$ cat src/rtl/clk_ratio_meter.sv
// Measures the period and high/low phase lengths of a divided clock in reference-clock
// cycles, flags a match against the expected ratio, and times out after 255 cycles.
module clk_ratio_meter #(
    parameter int SYNC_STAGES = 2
) (
    input  logic       i_ref_clk,
    input  logic       i_rst_n,
    input  logic       i_meas_en,
    input  logic       i_sig,
    input  logic [7:0] i_exp_ratio,
    output logic [7:0] o_ratio,
    output logic [7:0] o_high_cnt,
    output logic [7:0] o_low_cnt,
    output logic       o_valid,
    output logic       o_match,
    output logic       o_timeout
);

    typedef enum logic [1:0] {
        IDLE      = 2'd0,
        WAIT_RISE = 2'd1,
        MEAS_HIGH = 2'd2,
        MEAS_LOW  = 2'd3
    } state_e;

    state_e                 state_q;
    logic [SYNC_STAGES-1:0] sync_q;
    logic                   sig_dly_q;
    logic [7:0]             period_q, high_q;
    logic [7:0]             ratio_q, high_cnt_q, low_cnt_q;
    logic                   valid_q, match_q, timeout_q;

    logic       s_sig, rise, fall;
    logic [7:0] period_inc, high_inc, low_now, exp_half, exp_rest;
    logic       match_now;

    always_ff @(posedge i_ref_clk or negedge i_rst_n) begin
        if (!i_rst_n) begin
            sync_q    <= '0;
            sig_dly_q <= 1'b0;
        end else begin
            sync_q    <= {sync_q[SYNC_STAGES-2:0], i_sig};
            sig_dly_q <= s_sig;
        end
    end

    assign s_sig = sync_q[SYNC_STAGES-1];
    assign rise  = s_sig & ~sig_dly_q;
    assign fall  = ~s_sig & sig_dly_q;

    // Counters saturate; the 255 timeout branch fires before they could ever wrap.
    assign period_inc = (period_q == 8'hFF) ? period_q : period_q + 8'd1;
    assign high_inc   = (s_sig && high_q != 8'hFF) ? high_q + 8'd1 : high_q;
    assign low_now    = period_q - high_q;
    assign exp_half   = i_exp_ratio >> 1;
    assign exp_rest   = i_exp_ratio - exp_half;
    assign match_now  = (period_q == i_exp_ratio) && (high_q == exp_half) && (low_now == exp_rest);

    always_ff @(posedge i_ref_clk or negedge i_rst_n) begin
        if (!i_rst_n) begin
            state_q    <= IDLE;
            period_q   <= '0;
            high_q     <= '0;
            ratio_q    <= '0;
            high_cnt_q <= '0;
            low_cnt_q  <= '0;
            valid_q    <= 1'b0;
            match_q    <= 1'b0;
            timeout_q  <= 1'b0;
        end else begin
            valid_q   <= 1'b0;
            timeout_q <= 1'b0;
            if (!i_meas_en) begin
                state_q <= IDLE;
            end else begin
                case (state_q)
                    IDLE: state_q <= WAIT_RISE;
                    WAIT_RISE: begin
                        if (rise) begin
                            state_q  <= MEAS_HIGH;
                            period_q <= 8'd1;
                            high_q   <= 8'd1;
                        end
                    end
                    MEAS_HIGH, MEAS_LOW: begin
                        // A rise seen while still in MEAS_HIGH closes the period as well.
                        if (rise) begin
                            ratio_q    <= period_q;
                            high_cnt_q <= high_q;
                            low_cnt_q  <= low_now;
                            match_q    <= match_now;
                            valid_q    <= 1'b1;
                            state_q    <= MEAS_HIGH;
                            period_q   <= 8'd1;
                            high_q     <= 8'd1;
                        end else if (period_q == 8'hFF) begin
                            timeout_q <= 1'b1;
                            match_q   <= 1'b0;
                            state_q   <= WAIT_RISE;
                        end else begin
                            period_q <= period_inc;
                            if (state_q == MEAS_HIGH) begin
                                high_q <= high_inc;
                                if (fall) state_q <= MEAS_LOW;
                            end
                        end
                    end
                    default: state_q <= IDLE;
                endcase
            end
        end
    end

    assign o_ratio    = ratio_q;
    assign o_high_cnt = high_cnt_q;
    assign o_low_cnt  = low_cnt_q;
    assign o_valid    = valid_q;
    assign o_match    = match_q;
    assign o_timeout  = timeout_q;

endmodule

$ cat config.mk
export PLATFORM = ihp-sg13g2
export DESIGN_NAME = clk_ratio_meter
export DESIGN_NICKNAME = d
export VERILOG_FILES = /design/src/rtl/clk_ratio_meter.sv
export SDC_FILE = /design/constraint.sdc
export NUM_CORES = 1
export LEC_CHECK = 0
export ABC_AREA = 1
export BUFFER_PORTS_ARGS = -buffer_cell sg13g2_buf_2
export CORE_MARGIN = 35
export CORE_UTILIZATION = 40
export CTS_CLUSTER_DIAMETER = 100
export CTS_CLUSTER_SIZE = 6
export DETAILED_ROUTE_END_ITERATION = 10
export SYNTH_ARGS = -nofsm -noshare
export SYNTH_HDL_FRONTEND = slang
export SYNTH_SLANG_ARGS = --single-unit
$ cat constraint.sdc
create_clock -name i_ref_clk -period 1.5 [get_ports i_ref_clk]
set_input_delay 0.075 -clock i_ref_clk [delete_from_list [all_inputs] [get_ports i_ref_clk]]
set_output_delay 0.075 -clock i_ref_clk [all_outputs]
set_load 0.01 [all_outputs]
$ cat ihp-sg13g2_excerpts/config.mk
# Some lines of ihp-sg13g2/config.mk
# A value set with ?= is a default, which the design's own settings replace.
export DONT_USE_CELLS += \
sg13g2_lgcp_1 \
sg13g2_sighold \
sg13g2_slgcp_1 \
sg13g2_dfrbp_2
export IO_PLACER_V ?= Metal2
export IO_PLACER_H ?= Metal3
export MIN_ROUTING_LAYER    ?= Metal2
export MAX_ROUTING_LAYER    ?= Metal5
$ cat ihp-sg13g2_excerpts/tech.lef
# Some lines of ihp-sg13g2/lef/sg13g2_tech.lef
LAYER Metal2
  TYPE ROUTING ;
  DIRECTION VERTICAL ;
  PITCH 0.48 ;
  WIDTH 0.20 ;
END Metal2
LAYER Metal3
  TYPE ROUTING ;
  DIRECTION HORIZONTAL ;
  PITCH 0.42 ;
  WIDTH 0.20 ;
END Metal3
LAYER Metal4
  TYPE ROUTING ;
  DIRECTION VERTICAL ;
  PITCH 0.48 ;
  WIDTH 0.20 ;
END Metal4
LAYER Metal5
  TYPE ROUTING ;
  DIRECTION HORIZONTAL ;
  PITCH 0.42 ;
  WIDTH 0.20 ;
END Metal5
# Some lines of ihp-sg13g2/lef/sg13g2_stdcell.lef
SITE CoreSite
  CLASS CORE ;
  SIZE 0.48 BY 3.78 ;
END CoreSite
$ cat ihp-sg13g2_excerpts/setRC.tcl
# Some lines of ihp-sg13g2/setRC.tcl
# Resistance in kohm and capacitance in pF, per um of wire. Final timing uses extracted values instead.
set_layer_rc -layer Metal2 -resistance 2.53519E-03 -capacitance 1.69121E-04
set_layer_rc -layer Metal3 -resistance 1.54329E-03 -capacitance 1.82832E-04
set_layer_rc -layer Metal4 -resistance 6.31424E-04 -capacitance 1.66454E-04
set_layer_rc -layer Metal5 -resistance 6.84051E-04 -capacitance 8.57431E-05
set_wire_rc -signal -resistance 2.07259E-03 -capacitance 1.73072E-04
set_wire_rc -clock -resistance 2.48603E-03 -capacitance 1.44812E-04
$ cat ihp-sg13g2_excerpts/cells.lib
/* An excerpt, not the whole library; the values are those that the flow read. It holds, for a
   selection of cell families, the type with the most instances after synthesis (run 1). It also
   covers part of the worst setup path after synthesis (run 1). Some of that path's arcs have their
   delay table, in full. Everything else is left out. */
/* ihp-sg13g2/lib/sg13g2_stdcell_typ_1p20V_25C.lib */
library (sg13g2_stdcell_typ_1p20V_25C) {
  delay_model : table_lookup;
  capacitive_load_unit (1,pf);
  leakage_power_unit : "1pW";
  time_unit : "1ns";
  voltage_unit : "1V";
  nom_temperature : 25;
  nom_voltage : 1.2;
  operating_conditions (sg13g2_stdcell_typ_1p20V_25C) {
    process : 1;
    temperature : 25;
    voltage : 1.2;
  }
  lu_table_template (TIMING_DELAY_7x7ds1) {
    variable_1 : input_net_transition;
    variable_2 : total_output_net_capacitance;
  }
  cell (sg13g2_a21oi_1) {
    area : 9.072;
    cell_leakage_power : 114.477;
    pin (Y) {
      direction : "output";
      function : "!((A1*A2)+B1)";
    }
    pin (A1) {
      direction : "input";
      capacitance : 0.00301392;
    }
    pin (A2) {
      direction : "input";
      capacitance : 0.00304949;
    }
    pin (B1) {
      direction : "input";
      capacitance : 0.00287829;
    }
  }
  cell (sg13g2_dfrbpq_1) {
    area : 48.9888;
    cell_leakage_power : 510.516;
    pin (Q) {
      direction : "output";
      function : "IQ";
      timing () {
        related_pin : "CLK";
        timing_sense : non_unate;
        timing_type : rising_edge;
        cell_rise (TIMING_DELAY_7x7ds1) {
          index_1 ("0.0186, 0.0966, 0.174, 0.3294, 0.6408, 1.263, 2.5074");
          index_2 ("0.001, 0.0234, 0.039, 0.0648, 0.108, 0.18, 0.3");
          values ( \
            "0.156312, 0.221556, 0.264872, 0.336742, 0.456284, 0.655461, 0.98727", \
            "0.193883, 0.259702, 0.303134, 0.374646, 0.494267, 0.693571, 1.02603", \
            "0.219552, 0.28525, 0.328671, 0.400172, 0.519756, 0.718981, 1.05283", \
            "0.258003, 0.323679, 0.367198, 0.438686, 0.558207, 0.75734, 1.0894", \
            "0.313349, 0.378983, 0.422406, 0.494019, 0.613563, 0.812697, 1.14462", \
            "0.389671, 0.455303, 0.498808, 0.570266, 0.689911, 0.889149, 1.22102", \
            "0.492522, 0.55849, 0.601935, 0.673454, 0.793027, 0.992345, 1.32417" \
          );
        }
      }
    }
    pin (CLK) {
      direction : "input";
      capacitance : 0.00276968;
    }
    pin (D) {
      direction : "input";
      capacitance : 0.00141962;
    }
    pin (RESET_B) {
      direction : "input";
      capacitance : 0.00508666;
    }
    ff (IQ,IQN) {
      clear : "RESET_B'";
      clocked_on : "CLK";
      next_state : "D";
    }
  }
  cell (sg13g2_inv_4) {
    area : 10.8864;
    pin (Y) {
      direction : "output";
      function : "!(A)";
      timing () {
        related_pin : "A";
        timing_sense : negative_unate;
        timing_type : combinational;
        cell_fall (TIMING_DELAY_7x7ds1) {
          index_1 ("0.0186, 0.0966, 0.174, 0.3294, 0.6408, 1.263, 2.5074");
          index_2 ("0.001, 0.0936, 0.156, 0.2592, 0.432, 0.72, 1.2");
          values ( \
            "0.0162646, 0.0721143, 0.106943, 0.164463, 0.260761, 0.421334, 0.688736", \
            "0.0319803, 0.117677, 0.155566, 0.214491, 0.310953, 0.471342, 0.73874", \
            "0.0399339, 0.151627, 0.196367, 0.260684, 0.359729, 0.520436, 0.787565", \
            "0.0498548, 0.202455, 0.260076, 0.338028, 0.4494, 0.616963, 0.884761", \
            "0.0632911, 0.277363, 0.355427, 0.458509, 0.59727, 0.791468, 1.07765", \
            "0.0809626, 0.381209, 0.492814, 0.63427, 0.822692, 1.06998, 1.41155", \
            "0.10351, 0.516585, 0.67809, 0.883321, 1.14304, 1.48649, 1.93155" \
          );
        }
      }
    }
    pin (A) {
      direction : "input";
      capacitance : 0.0112211;
    }
  }
  cell (sg13g2_nand2_1) {
    area : 7.2576;
    pin (Y) {
      direction : "output";
      function : "!(A*B)";
      timing () {
        related_pin : "A";
        timing_sense : negative_unate;
        timing_type : combinational;
        cell_fall (TIMING_DELAY_7x7ds1) {
          index_1 ("0.0186, 0.0966, 0.174, 0.3294, 0.6408, 1.263, 2.5074");
          index_2 ("0.001, 0.0234, 0.039, 0.0648, 0.108, 0.18, 0.3");
          values ( \
            "0.0301493, 0.124142, 0.187883, 0.29313, 0.469409, 0.762919, 1.25192", \
            "0.0529312, 0.165599, 0.230177, 0.335584, 0.511926, 0.805905, 1.2946", \
            "0.0657727, 0.201198, 0.27019, 0.377409, 0.55381, 0.84744, 1.33675", \
            "0.083334, 0.257155, 0.338092, 0.455491, 0.636576, 0.930417, 1.41947", \
            "0.108238, 0.339725, 0.442995, 0.58445, 0.789091, 1.09727, 1.58804", \
            "0.142924, 0.458353, 0.594399, 0.778627, 1.03151, 1.38982, 1.91688", \
            "0.191579, 0.617376, 0.80621, 1.05328, 1.38733, 1.84044, 2.47157" \
          );
        }
      }
    }
    pin (A) {
      direction : "input";
      capacitance : 0.00288593;
    }
    pin (B) {
      direction : "input";
      capacitance : 0.00297812;
    }
  }
  cell (sg13g2_nor2_1) {
    area : 7.2576;
    cell_leakage_power : 82.9235;
    pin (Y) {
      direction : "output";
      function : "!(A+B)";
    }
    pin (A) {
      direction : "input";
      capacitance : 0.00304068;
    }
    pin (B) {
      direction : "input";
      capacitance : 0.00291906;
    }
  }
}
Yosys cells after proc, flatten, opt, wreduce, memory -nomap -nowiden
Index checks and enable logic that the tools add are counted.
{"block": "totals", "reg_bits": 48, "word_cells": 71}
{"block": "classes", "add_sub_neg": 4, "eq_ne": 15, "mux": 25, "bitwise_logic": 4, "n_reduce_logical": 12}
{"operator": "8-bit two-way mux", "n": 7}
{"operator": "8-bit case mux with 2 select lines", "n": 2}
{"operator": "8-bit by 1-bit adder with 8-bit output (second input constant)", "n": 2}
{"operator": "8-bit equality test", "n": 2}
{"operator": "2-bit two-way mux", "n": 6}
{"operator": "3-bit inequality test (second input constant)", "n": 4}
{"operator": "5-bit inequality test (second input constant)", "n": 2}
{"operator": "1-bit two-way mux", "n": 9}
{"operator": "3-bit AND reduction", "n": 3}
{"operator": "8-bit by 7-bit equality test with 1-bit output", "n": 1}
{"operator": "8-bit equality test (second input constant)", "n": 1}
{"operator": "8-bit inequality test (second input constant)", "n": 1}
{"operator": "8-bit by 7-bit subtractor with 8-bit output", "n": 1}
{"operator": "8-bit subtractor", "n": 1}
{"operator": "2-bit case mux with 3 select lines", "n": 1}
{"operator": "6-bit AND reduction", "n": 1}
{"operator": "2-bit equality test (second input constant)", "n": 2}
{"operator": "4-bit AND reduction", "n": 1}
{"operator": "2-bit nonzero test", "n": 2}
{"operator": "1-bit logical AND", "n": 3}
{"operator": "1-bit bitwise AND", "n": 2}
{"operator": "2-bit by 1-bit equality test with 1-bit output (second input constant)", "n": 1}
{"operator": "2-bit zero test", "n": 1}
{"operator": "2-bit inequality test (second input constant)", "n": 1}
{"operator": "other kinds (2)", "n": 3}

Longest topological paths before layout
Gate-level depths: netlist (run 1).
{"block": "logic_depth", "depth_word": 8, "depth_mapped": 16, "ltp_nobuf": 16}

Worst setup path after synthesis (run 1)
OpenSTA, ideal clock, no wires.
{"block": "synth_path", "kind": "register to register", "from": "reg high_q[0]", "to": "reg low_cnt_q[7] (netlist: o_low_cnt[7])", "setup_time_ns": 0.117, "t_arrival_ns": 1.103, "slack_ns": 0.280, "path_stages_with_launch": 17, "n_path_buf": 0, "cell_sequence": "dfrbpq_1 inv_4 nor2_1 o21ai_1 nand2_1 nand2_2 nand2_1 nand2_2 nand2_1 nand2_2 nand2_1 nand2_2 nand2_1 nand2_1 nand2_1 nand3_1 nand2_1"}
{"block": "synth_between", "elab_chain_len": 1}
{"element": "start, declared", "line_no": "29", "source": "logic [7:0] period_q, high_q;"}
{"element": "start signal, assigned", "line_no": "103", "source": "high_q <= high_inc;"}
{"element": "8-bit subtractor", "line_no": "54", "source": "assign low_now = period_q - high_q;"}
{"element": "end signal, assigned", "line_no": "90", "source": "low_cnt_q <= low_now;"}
{"element": "end, declared", "line_no": "30", "source": "logic [7:0] ratio_q, high_cnt_q, low_cnt_q;"}
Every way passes these cells.
A chain may end at the register's enable or synchronous reset.

Worst setup path in the final report (run 1)
{"block": "layout_path", "from": "reg high_q[0]", "to": "reg high_q[4]"}
{"block": "layout_between", "elab_chain_len": 6, "word_cells_on_any_way": 10, "classes_between": "1 x add/sub; 2 x eq/ne; 5 x mux; 2 x reduce/logical"}
{"element": "8-bit by 1-bit adder with 8-bit output", "line_no": "53", "source": "assign high_inc = (s_sig && high_q != 8'hFF) ? high_q + 8'd1 : high_q;"}
{"element": "8-bit two-way mux", "line_no": "53"}
{"element": "8-bit two-way mux", "line_no": "102", "source": "if (state_q == MEAS_HIGH) begin"}
{"element": "8-bit two-way mux", "line_no": "96", "source": "end else if (period_q == 8'hFF) begin"}
{"element": "8-bit two-way mux", "line_no": "87", "source": "if (rise) begin"}
{"element": "8-bit case mux with 2 select lines", "line_no": "76", "source": "case (state_q)"}
Several ways; a longest one is shown, not always the timed one. The select of a mux whose other input is x is not followed.

Use of the excerpt's cells after synthesis (run 1)
{"lib_cell": "dfrbpq_1", "n": 48, "total_area_um2": 2351.5}
{"lib_cell": "nor2_1", "n": 37, "total_area_um2": 268.5}
{"lib_cell": "a21oi_1", "n": 35, "total_area_um2": 317.5}
{"lib_cell": "nand2_1", "n": 26, "total_area_um2": 188.7}
{"lib_cell": "inv_4", "n": 2, "total_area_um2": 21.8}
{"lib_cell": "types not in the excerpt (21)", "n": 125, "total_area_um2": 1173.8}
{"lib_cell": "all cells", "n": 273, "total_area_um2": 4321.8}

Worst setup path after synthesis (run 1), arc by arc
OpenSTA, ideal clock, no wires.
{"block": "synth_launch", "kind": "register to register", "launch_clk_at_ns": 0.0000}
{"lib_cell": "dfrbpq_1", "pins": "CLK -> Q", "edge_in_out": "rise -> rise", "input_transition_ns": 0.0000, "load_pF": 0.0266, "arc_delay_ns": 0.2215, "t_out_ns": 0.2215}
{"lib_cell": "inv_4", "pins": "A -> Y", "edge_in_out": "rise -> fall", "input_transition_ns": 0.1162, "load_pF": 0.0183, "arc_delay_ns": 0.0512, "t_out_ns": 0.2727}
{"lib_cell": "nor2_1", "pins": "B -> Y", "edge_in_out": "fall -> rise", "input_transition_ns": 0.0359, "load_pF": 0.0127, "arc_delay_ns": 0.1114, "t_out_ns": 0.3841}
{"lib_cell": "o21ai_1", "pins": "A1 -> Y", "edge_in_out": "rise -> fall", "input_transition_ns": 0.1242, "load_pF": 0.0061, "arc_delay_ns": 0.1039, "t_out_ns": 0.4880}
{"lib_cell": "nand2_1", "pins": "A -> Y", "edge_in_out": "fall -> rise", "input_transition_ns": 0.0660, "load_pF": 0.0082, "arc_delay_ns": 0.0604, "t_out_ns": 0.5484}
{"lib_cell": "nand2_2", "pins": "A -> Y", "edge_in_out": "rise -> fall", "input_transition_ns": 0.0540, "load_pF": 0.0079, "arc_delay_ns": 0.0538, "t_out_ns": 0.6022}
{"lib_cell": "nand2_1", "pins": "A -> Y", "edge_in_out": "fall -> rise", "input_transition_ns": 0.0421, "load_pF": 0.0057, "arc_delay_ns": 0.0438, "t_out_ns": 0.6460}
{"lib_cell": "nand2_2", "pins": "A -> Y", "edge_in_out": "rise -> fall", "input_transition_ns": 0.0466, "load_pF": 0.0079, "arc_delay_ns": 0.0516, "t_out_ns": 0.6976}
{"lib_cell": "nand2_1", "pins": "A -> Y", "edge_in_out": "fall -> rise", "input_transition_ns": 0.0408, "load_pF": 0.0057, "arc_delay_ns": 0.0434, "t_out_ns": 0.7410}
{"lib_cell": "nand2_2", "pins": "A -> Y", "edge_in_out": "rise -> fall", "input_transition_ns": 0.0468, "load_pF": 0.0079, "arc_delay_ns": 0.0516, "t_out_ns": 0.7926}
{"lib_cell": "nand2_1", "pins": "A -> Y", "edge_in_out": "fall -> rise", "input_transition_ns": 0.0408, "load_pF": 0.0057, "arc_delay_ns": 0.0434, "t_out_ns": 0.8360}
{"lib_cell": "nand2_2", "pins": "A -> Y", "edge_in_out": "rise -> fall", "input_transition_ns": 0.0466, "load_pF": 0.0079, "arc_delay_ns": 0.0516, "t_out_ns": 0.8876}
{"lib_cell": "nand2_1", "pins": "A -> Y", "edge_in_out": "fall -> rise", "input_transition_ns": 0.0408, "load_pF": 0.0058, "arc_delay_ns": 0.0439, "t_out_ns": 0.9315}
{"lib_cell": "nand2_1", "pins": "A -> Y", "edge_in_out": "rise -> fall", "input_transition_ns": 0.0472, "load_pF": 0.0028, "arc_delay_ns": 0.0468, "t_out_ns": 0.9783}
{"lib_cell": "nand2_1", "pins": "A -> Y", "edge_in_out": "fall -> rise", "input_transition_ns": 0.0343, "load_pF": 0.0029, "arc_delay_ns": 0.0328, "t_out_ns": 1.0111}
{"lib_cell": "nand3_1", "pins": "A -> Y", "edge_in_out": "rise -> fall", "input_transition_ns": 0.0270, "load_pF": 0.0028, "arc_delay_ns": 0.0580, "t_out_ns": 1.0691}
{"lib_cell": "nand2_1", "pins": "A -> Y", "edge_in_out": "fall -> rise", "input_transition_ns": 0.0562, "load_pF": 0.0014, "arc_delay_ns": 0.0342, "t_out_ns": 1.1033}
{"block": "synth_path_end", "t_arrival_ns": 1.1033, "required_time_ns": 1.3829, "slack_ns": 0.2796}

==> summary.txt, run 1 <==
Worst path max stage delay: 0.26 ns
WS Path Type: flip-flop to flip-flop
Reg2Reg Setup Slack: 0.1 ns
CTS Buffer Depth: 2
Seq cells post-synth: 48
Tcrit/Tclk final: 93.7%
Overflow after GRT: 0
slew margin rel.: 90.4%
final slew viol count: 0
initial antenna violation count: 0
XOR/XNOR Fraction of Synth Area: 5.04%
CTS tree: done
Max IR drop VDD: 4.71 mV
htree depth: 3
DRC: 0
main combinational cell family by area after synthesis: simple AND/OR/NAND/NOR gates
DRT iter0 DRCs: 89
Final Non-Filler Cells: 343
drt wl/cell: 25.6 um
total CTS buffers: 9
vias in the first global route: 2060
nets@finish: 357
ANT nets after route: 0
Crit path max-delay family: simple AND/OR/NAND/NOR gates
Initial Util: 42.4%
Hold WC Path Type: primary input to async pin
Antenna Cells: 0
DP Cell Count: 333
worst path required time: 1.61 ns
Cell Area, Synth: 4320 sq um
post-synthesis area per instance: 15.8 sq um
die width: 174 um
number of setup buffers added after CTS: 0
pin count of the biggest net entering global routing: 9
fraction of layout cells with a size suffix above 1: 22.2%
CP startpoint kind: flip-flop
clock skew: 0.00545 ns
Final HPWL DP: 7.28 mm
Detailed Route WL: 8.78 mm
Bufs and invs on worst path: 1
Top FF cell, synth: dfrbpq_1
# setup viols final: 0
most common cell after layout, fill and taps aside: dfrbpq_1
power density over the cells: 846 nW/um^2
final setup TNS: 0 ns
GPL Wtd Cong: 0.491
root buffer cell: buf_4
pins over their fanout limit: 0
Clk Latency, worst-skew pair: 0.24 ns
Area growth syn-to-layout: 15.2%
unique cell type count in the Yosys netlist: 26
Rows: 26
share of the yosys chip area belonging to registers: 54.4%
syn_nets: 285
Mapped Cells: 273
core box area: 10200 sq um
CTS clk-pin slew, worst paths: 0.05 ns
Final Hold Violating Endpoints: 0
unrepaired setup endpoints after global routing: no
most frequent cells in the layout: dfrbpq_1, buf_2, nor2_1
status: completed
post-synthesis mux area share: 0%
register area: 2350 sq um
minimum clock period: 1.40 ns
vias per cell: 5.64
Ys Warns: 1
Die Ht: 174 um
clock sinks: 48
first-pass GRT wire length: 13.7 mm
multi-input logic area: 1720 sq um
Most common cell on crit path: nor2_2
DR pass1 iterations: 4
CP Max Fanout: 5
CP Capture Type: flip-flop
die area: 30300 sq um
tap cells: 0
fillers: 628
critical path data arrival time: 1.52 ns
IO Pins: 39
Compound-Gate Fraction of Synth Area: 13.0%
Tot GR Track Use: 4.01%
slowest stage cell, crit path: dfrbpq_1
Leakage: 342 nW
fraction of the mapped netlist area in simple logic gates: 21.6%
routed vias: 1936
MaxCap Viol Count: 0
Max Freq: 712 MHz
CP cell instances: nand3_1 > nor2_2 > nand2_1 > nor2_2 > nand2_1 > nor2_1 > nor3_1 > nor2b_2 > nor2_2 > inv_2 > nand4_1 > o21ai_1
Worst Max-Slew Pin Slew: 0.241 ns
PortBufs: 38
==> cells in the mapped netlist (5+ instances only) <==
cell type / n / area, sq um
o21ai_1: 19 / 172
xor2_1: 6 / 87.1
dfrbpq_1: 48 / 2350
inv_1: 30 / 163
nor2_2: 7 / 76.2
nand2_2: 6 / 65.3
nand2_1: 26 / 189
nor2_1: 37 / 269
inv_2: 5 / 36.3
xnor2_1: 9 / 131
nand3_1: 9 / 81.6
buf_1: 5 / 36.3
a21oi_1: 35 / 318
==> worst register-to-register path, delay by kind of cell, from the launching register on <==
family	cells	stage delay, ns
AO/OA/AOI/OAI	1	0.06
flip-flops	1	0.26
buffers and inverters	1	0.07
AND/OR/NAND/NOR	10	0.87
==> sequential cells by signal, indices dropped and copies added (netlist names) <==
register	cells
o_low_cnt	8
state_q	2
sig_dly_q	1
o_valid	1
period_q	8
o_match	1
sync_q	2
o_high_cnt	8
high_q	8
o_ratio	8
o_timeout	1
==> through the flow <==
step	utilization (%)	hold slack [ns]	power [W]	setup slack (ns)	instance area, sq um
finish	48.9	0.0654	0.00421	0.0951	4980
global route	48.9	0.0425	0.00448	0.00326	4980
floorplan	-	0.107	0.00323	0.280	4320
global placement	47.4	0.169	0.00374	0.0582	4830
CTS	48.8	0.0592	0.00426	0.0477	4980
detailed placement	47.4	0.171	0.00376	0.0643	4830
==> routing by layer <==
metal / share of wire, % / up-vias / GRT usage (%) / wire length [um]
Metal5: 0 / - / 0 / 0
Metal2: 50 / 840 / 9.05 / 4360
Metal1: - / 1069 / - / -
Metal4: 1.6 / 0 / 0 / 142
Metal3: 49 / 27 / 7.16 / 4270
==> timing repair <==
item	in CTS	in global routing
resized for setup	0	2
endpoints found under the hold margin	1	0
setup endpoints to repair	0	1
hold buffers	1	0
==> kinds of logic (layout without fill, tap and decap cells) <==
logic type | after synthesis | count (layout)
xor gates and xnor gates | 15 | 15
and+or+nand+nor | 108 | 108
AOI/OAI and AO/OA | 60 | 60
DFF | 48 | 48
buffers and inverters | 42 | 112
==> layout make-up <==
class,instances,share of cell area (%)
Inverter,37,4.44
Clock buffer,9,2.62
Sequential cell,48,47.2
Multi-Input combinational cell,183,34.5
Timing Repair Buffer,66,11.3
==> report_power, final <==
| part | internal (W) | switching [W] |
|---|---|---|
| Sequential | 0.00232 | 0.000171 |
| Combinational | 0.000526 | 0.000698 |
| Clock | 0.000221 | 0.000272 |
| Total | 0.00307 | 0.00114 |
==> final timing paths <==
path / startpoint / to / cells past startpoint
max in group asynchronous: i_rst_n / period_q[5] / 3
max reg2reg: high_q[0] / high_q[4] / 12
min in group i_ref_clk: i_meas_en / o_timeout / 3
min reg2reg: sync_q[0] / sync_q[1] / 0
max: high_q[0] / high_q[4] / 12
min: i_rst_n / o_low_cnt[4] / 1
Note: power is estimated with default switching activity, not from simulation.
==> inputs of run 2 (changes only) <==
--- a/config.mk
+++ b/config.mk
@@ -7,6 +7,7 @@
 export LEC_CHECK = 0
 export ABC_AREA = 1
 export BUFFER_PORTS_ARGS = -buffer_cell sg13g2_buf_2
+export CORE_ASPECT_RATIO = 0.6
 export CORE_MARGIN = 35
 export CORE_UTILIZATION = 40
 export CTS_CLUSTER_DIAMETER = 100
==> summary.txt, run 2 (synthesized netlist as in run 1, its figures left out) <==
CP Capture Type: flip-flop
die width: 204 um
most frequent cells in the layout: dfrbpq_1, buf_2, nor2_1
final slew viol count: 0
fillers: 620
RR Startpoint: high_q[3]
DRC: 0
Final HPWL DP: 7.44 mm
IO Pins: 39
most common cell after layout, fill and taps aside: dfrbpq_1
Worst path max stage delay: 0.22 ns
unrepaired setup endpoints after global routing: yes
clock group share of total power: 11.8%
CP startpoint kind: flip-flop
Hold WC Path Type: primary input to async pin
Worst Max-Slew Pin Slew: 0.244 ns
Max Freq: 711 MHz
slew margin rel.: 90.3%
worst path required time: 1.60 ns
Reg2Reg Setup Slack: 0.09 ns
Metal3 wire length: 4.79 mm
core box area: 10100 sq um
CTS Buffer Depth: 2
vias in the first global route: 2170
Antenna Cells: 0
CTS clk-pin slew, worst paths: 0.05 ns
Rows: 20
CP Capture Point: high_q[2]
minimum clock period: 1.41 ns
vias per cell: 5.79
DR pass1 iterations: 4
final setup TNS: 0 ns
CP cell instances: inv_1 > nor2_2 > nand2_1 > nor2_2 > nand2_1 > nor2_1 > nor3_1 > nor2b_2 > nor2_2 > nor3_1 > nor2_1 > nor3_1
pin count of the biggest net entering global routing: 9
CTS tree: done
Metal4 routed WL: 183 um
htree depth: 3
nets@finish: 363
Sw Pwr: 0.00116 W
ANT nets after route: 0
CP Depth: 12
Max IR drop VDD: 5.64 mV
initial antenna violation count: 0
GPL Wtd Cong: 0.481
die area: 30700 sq um
Area growth syn-to-layout: 16.4%
MaxCap Viol Count: 0
CP startpoint: high_q[3]
status: completed
slowest stage cell, crit path: dfrbpq_1
Final Hold Violating Endpoints: 0
CP Max Fanout: 4
root buffer cell: buf_4
Tot GR Track Use: 4.05%
# setup viols final: 0
first-pass GRT wire length: 13.8 mm
pins over their fanout limit: 0
Crit path max-delay family: simple AND/OR/NAND/NOR gates
switching share of power: 27.4%
Seq pwr share: 59.1%
clock skew: 0.00671 ns
Pint: 0.00308 W
Overflow after GRT: 0
Initial Util: 42.7%
Leakage: 336 nW
WS Path Type: flip-flop to flip-flop
RR Endpoint: high_q[2]
PortBufs: 38
utilization after layout: 49.7%
Worst R2R Path Depth: 12
Setup WS post-layout: 0.0930 ns
Clk Latency, worst-skew pair: 0.24 ns
power density over the cells: 843 nW/um^2
combinational power share: 29.1%
dpl ws: 0.111 ns
fraction of layout cells with a size suffix above 1: 22.6%
drt wl/cell: 26.3 um
Hold Worst Slack: 0.0601 ns
DRT iter0 DRCs: 67
register area: 2350 sq um
routed vias: 2019
total CTS buffers: 9
multi-input logic area: 1720 sq um
Tcrit/Tclk final: 93.8%
Bufs and invs on worst path: 1
clock sinks: 48
Metal2 Wirelength: 4.20 mm
Detailed Route WL: 9.18 mm
critical path data arrival time: 1.51 ns
tap cells: 0
Die Ht: 151 um
## run 2: cell count changes in the layout (fill, tap and decap cells not counted), sizes merged
cell / before / now
buf: 74 / 80
## run 2: timing repair
| action | in CTS | in global routing |
|---|---|---|
| gates resized for setup | 0 | 5 |
| setup buffers | 0 | 3 |
| hold buffers | 1 | 0 |
| hold endpoints to repair | 1 | 0 |
| setup endpoints to repair | 0 | 7 |
## run 2: layout make-up
cell class / instances / area share, %
flip-flops and latches: 48 / 46.8
multi-input cells: 183 / 34.1
repair buffers: 72 / 12.0
inverters: 37 / 4.44
clock buffers: 9 / 2.60
## run 2: through the flow
| step | cell area (sq um) | std cells | total power, W |
|---|---|---|---|
| CTS | 5000 | 346 | 0.00429 |
| floorplan | 4320 | 273 | 0.00323 |
| global placement | 4850 | 336 | 0.00375 |
| global route | 5030 | 349 | 0.00450 |
| finish | 5030 | 349 | 0.00424 |
| detailed placement | 4850 | 336 | 0.00378 |
## run 2: worst min-delay path by stage
stage,start,to,depth (start not counted)
after floorplan,i_sig,sync_q[0],0
after global placement,i_sig,sync_q[0],1
after detailed placement,i_sig,sync_q[0],1
after CTS,i_rst_n,o_high_cnt[1],1
after global routing,i_rst_n,o_high_cnt[1],1
final,i_rst_n,state_q[1],1
## run 2: power groups by stage
| stage | logic [W] | clock network, W | registers, W |
|---|---|---|---|
| finish | 0.00123 | 0.000499 | 0.00251 |
| CTS | 0.00126 | 0.000523 | 0.00251 |
| floorplan | 0.000649 | 0 | 0.00258 |
| detailed placement | 0.00124 | 0 | 0.00253 |
| global placement | 0.00123 | 0 | 0.00252 |
| global route | 0.00140 | 0.000559 | 0.00254 |
## run 2: routing by layer
metal | vias to the layer above | track usage [%] | share of wire, %
Metal1 | 1087 | - | -
Metal3 | 32 | 7.88 | 52
Metal5 | - | 0 | 0.033
Metal4 | 2 | 0 | 2.0
Metal2 | 898 | 8.36 | 46
==> inputs of run 3 (changes only) <==
--- a/config.mk
+++ b/config.mk
@@ -10,6 +10,7 @@
 export CORE_ASPECT_RATIO = 0.6
 export CORE_MARGIN = 35
 export CORE_UTILIZATION = 40
+export CTS_BUF_LIST = sg13g2_buf_8 sg13g2_buf_16
 export CTS_CLUSTER_DIAMETER = 100
 export CTS_CLUSTER_SIZE = 6
 export DETAILED_ROUTE_END_ITERATION = 10
==> summary.txt, run 3 (synthesized netlist as in run 1, its figures left out) <==
status: completed
routing usage on Metal4: 0%
Hold WC Path Type: primary input to async pin
Rows: 20
CP cell instances: inv_1 > nor2_2 > nand2_1 > nor2_2 > nand2_1 > nor2_1 > nor3_1 > nor2b_2 > nor2_2 > nor3_1 > nor2_1 > nor3_1
nets@finish: 363
Worst Max-Slew Pin Slew: 0.235 ns
slowest stage cell, crit path: dfrbpq_1
pin count of the biggest net entering global routing: 9
CP startpoint kind: flip-flop
CTS tree: done
Bufs and invs on worst path: 1
Final HPWL DP: 7.44 mm
DR pass1 iterations: 4
Max IR drop VDD: 7.73 mV
Antenna Cells: 0
Metal2 Use GR: 8.50%
total power: 0.00451 W
most frequent cells in the layout: dfrbpq_1, buf_2, nor2_1
CP Max Fanout: 4
design area: 5110 sq um
Metal3 Usage GRT: 7.83%
GPL Wtd Cong: 0.481
htree depth: 3
dpl ws: 0.111 ns
clock skew: 0.00551 ns
first-pass GRT wire length: 13.8 mm
Overflow after GRT: 0
Worst R2R Path Depth: 12
Crit path max-delay family: simple AND/OR/NAND/NOR gates
Reg2Reg Setup Slack: 0.06 ns
core box area: 10100 sq um
Hold Worst Slack: 0.121 ns
DRT iter0 DRCs: 60
cell area after placement: 4850 sq um
CP Depth: 12
ANT nets after route: 0
tap cells: 0
pins over their fanout limit: 0
Max Freq: 697 MHz
root buffer cell: buf_8
power density over the cells: 882 nW/um^2
worst path required time: 1.54 ns
Initial Util: 42.7%
Leakage: 333 nW
Area growth syn-to-layout: 18.3%
Final Hold Violating Endpoints: 0
routed vias: 2028
CTS Buffer Depth: 2
die area: 30700 sq um
clock sinks: 48
total CTS buffers: 9
busiest layer in global routing: Metal2
Tot GR Track Use: 4.07%
IO Pins: 39
final slew viol count: 0
DRC: 0
WS Path Type: flip-flop to flip-flop
Clk Latency, worst-skew pair: 0.18 ns
slew margin rel.: 90.6%
initial antenna violation count: 0
vias per cell: 5.81
Tcrit/Tclk final: 95.7%
Worst path max stage delay: 0.21 ns
Detailed Route WL: 9.21 mm
most common cell after layout, fill and taps aside: dfrbpq_1
fraction of layout cells with a size suffix above 1: 22.9%
PortBufs: 38
Setup WS post-layout: 0.0648 ns
die width: 204 um
CTS clk-pin slew, worst paths: 0.03 ns
minimum clock period: 1.44 ns
drt wl/cell: 26.4 um
utilization after layout: 50.5%
Die Ht: 151 um
MaxCap Viol Count: 0
CP Capture Type: flip-flop
# setup viols final: 0
vias in the first global route: 2162
critical path data arrival time: 1.47 ns
[run 3: cell count changes in the layout (fill, tap and decap cells not counted)]
cell    previous run  this run
buf_4              9         0
buf_8              0         9
nor2_1            37        36
nor2_2             7         8
[run 3: repair_timing]
action	in CTS	in global routing
endpoints found under the setup margin	0	6
endpoints found under the hold margin	1	0
setup buffers	0	3
resized for setup	0	6
hold buffers	1	0
[run 3: power by group]
| part | switching (W) | total, W | internal, W |
|---|---|---|---|
| logic | 0.000709 | 0.00124 | 0.000531 |
| registers | 0.000180 | 0.00251 | 0.00233 |
| clock network | 0.000319 | 0.000760 | 0.000441 |
[run 3: per-layer routing]
| layer | part of all wire (%) | wire (um) |
|---|---|---|
| Metal3 | 52 | 4800 |
| Metal2 | 46 | 4280 |
| Metal4 | 1.4 | 132 |
| Metal5 | 0 | 0 |
[run 3: final timing paths]
path | to | from
max in group asynchronous | o_low_cnt[4] | i_rst_n
min in group i_ref_clk | o_timeout | i_meas_en
max reg2reg | high_q[2] | high_q[3]
min | o_high_cnt[1] | i_rst_n
max | high_q[2] | high_q[3]
min reg2reg | sync_q[1] | sync_q[0]
[run 3: final cells by class]
cell class | count | area (sq um)
fill | 620 | 5010
sequential | 48 | 2350
timing repair buffer | 72 | 606
clock buffer | 9 | 212
inverter | 37 | 223
multi-input combinational | 183 | 1720
[run 3: through the flow]
stage / std cells / setup TNS [ns]
final: 349 / 0
after global routing: 349 / -0.0142
after CTS: 346 / 0
after detailed placement: 336 / 0
after global placement: 336 / 0
after floorplan: 273 / 0
[run 3: worst register-to-register path, stage delays in order, from the launching register on]
cell and delay [ns]:
dfrbpq_1 0.21, inv_1 0.12, nor2_2 0.07, nand2_1 0.06, nor2_2 0.05, nand2_1 0.05, nor2_1 0.04, nor3_1 0.09
nor2b_2 0.18, nor2_2 0.08, nor3_1 0.16, nor2_1 0.08, nor3_1 0.10
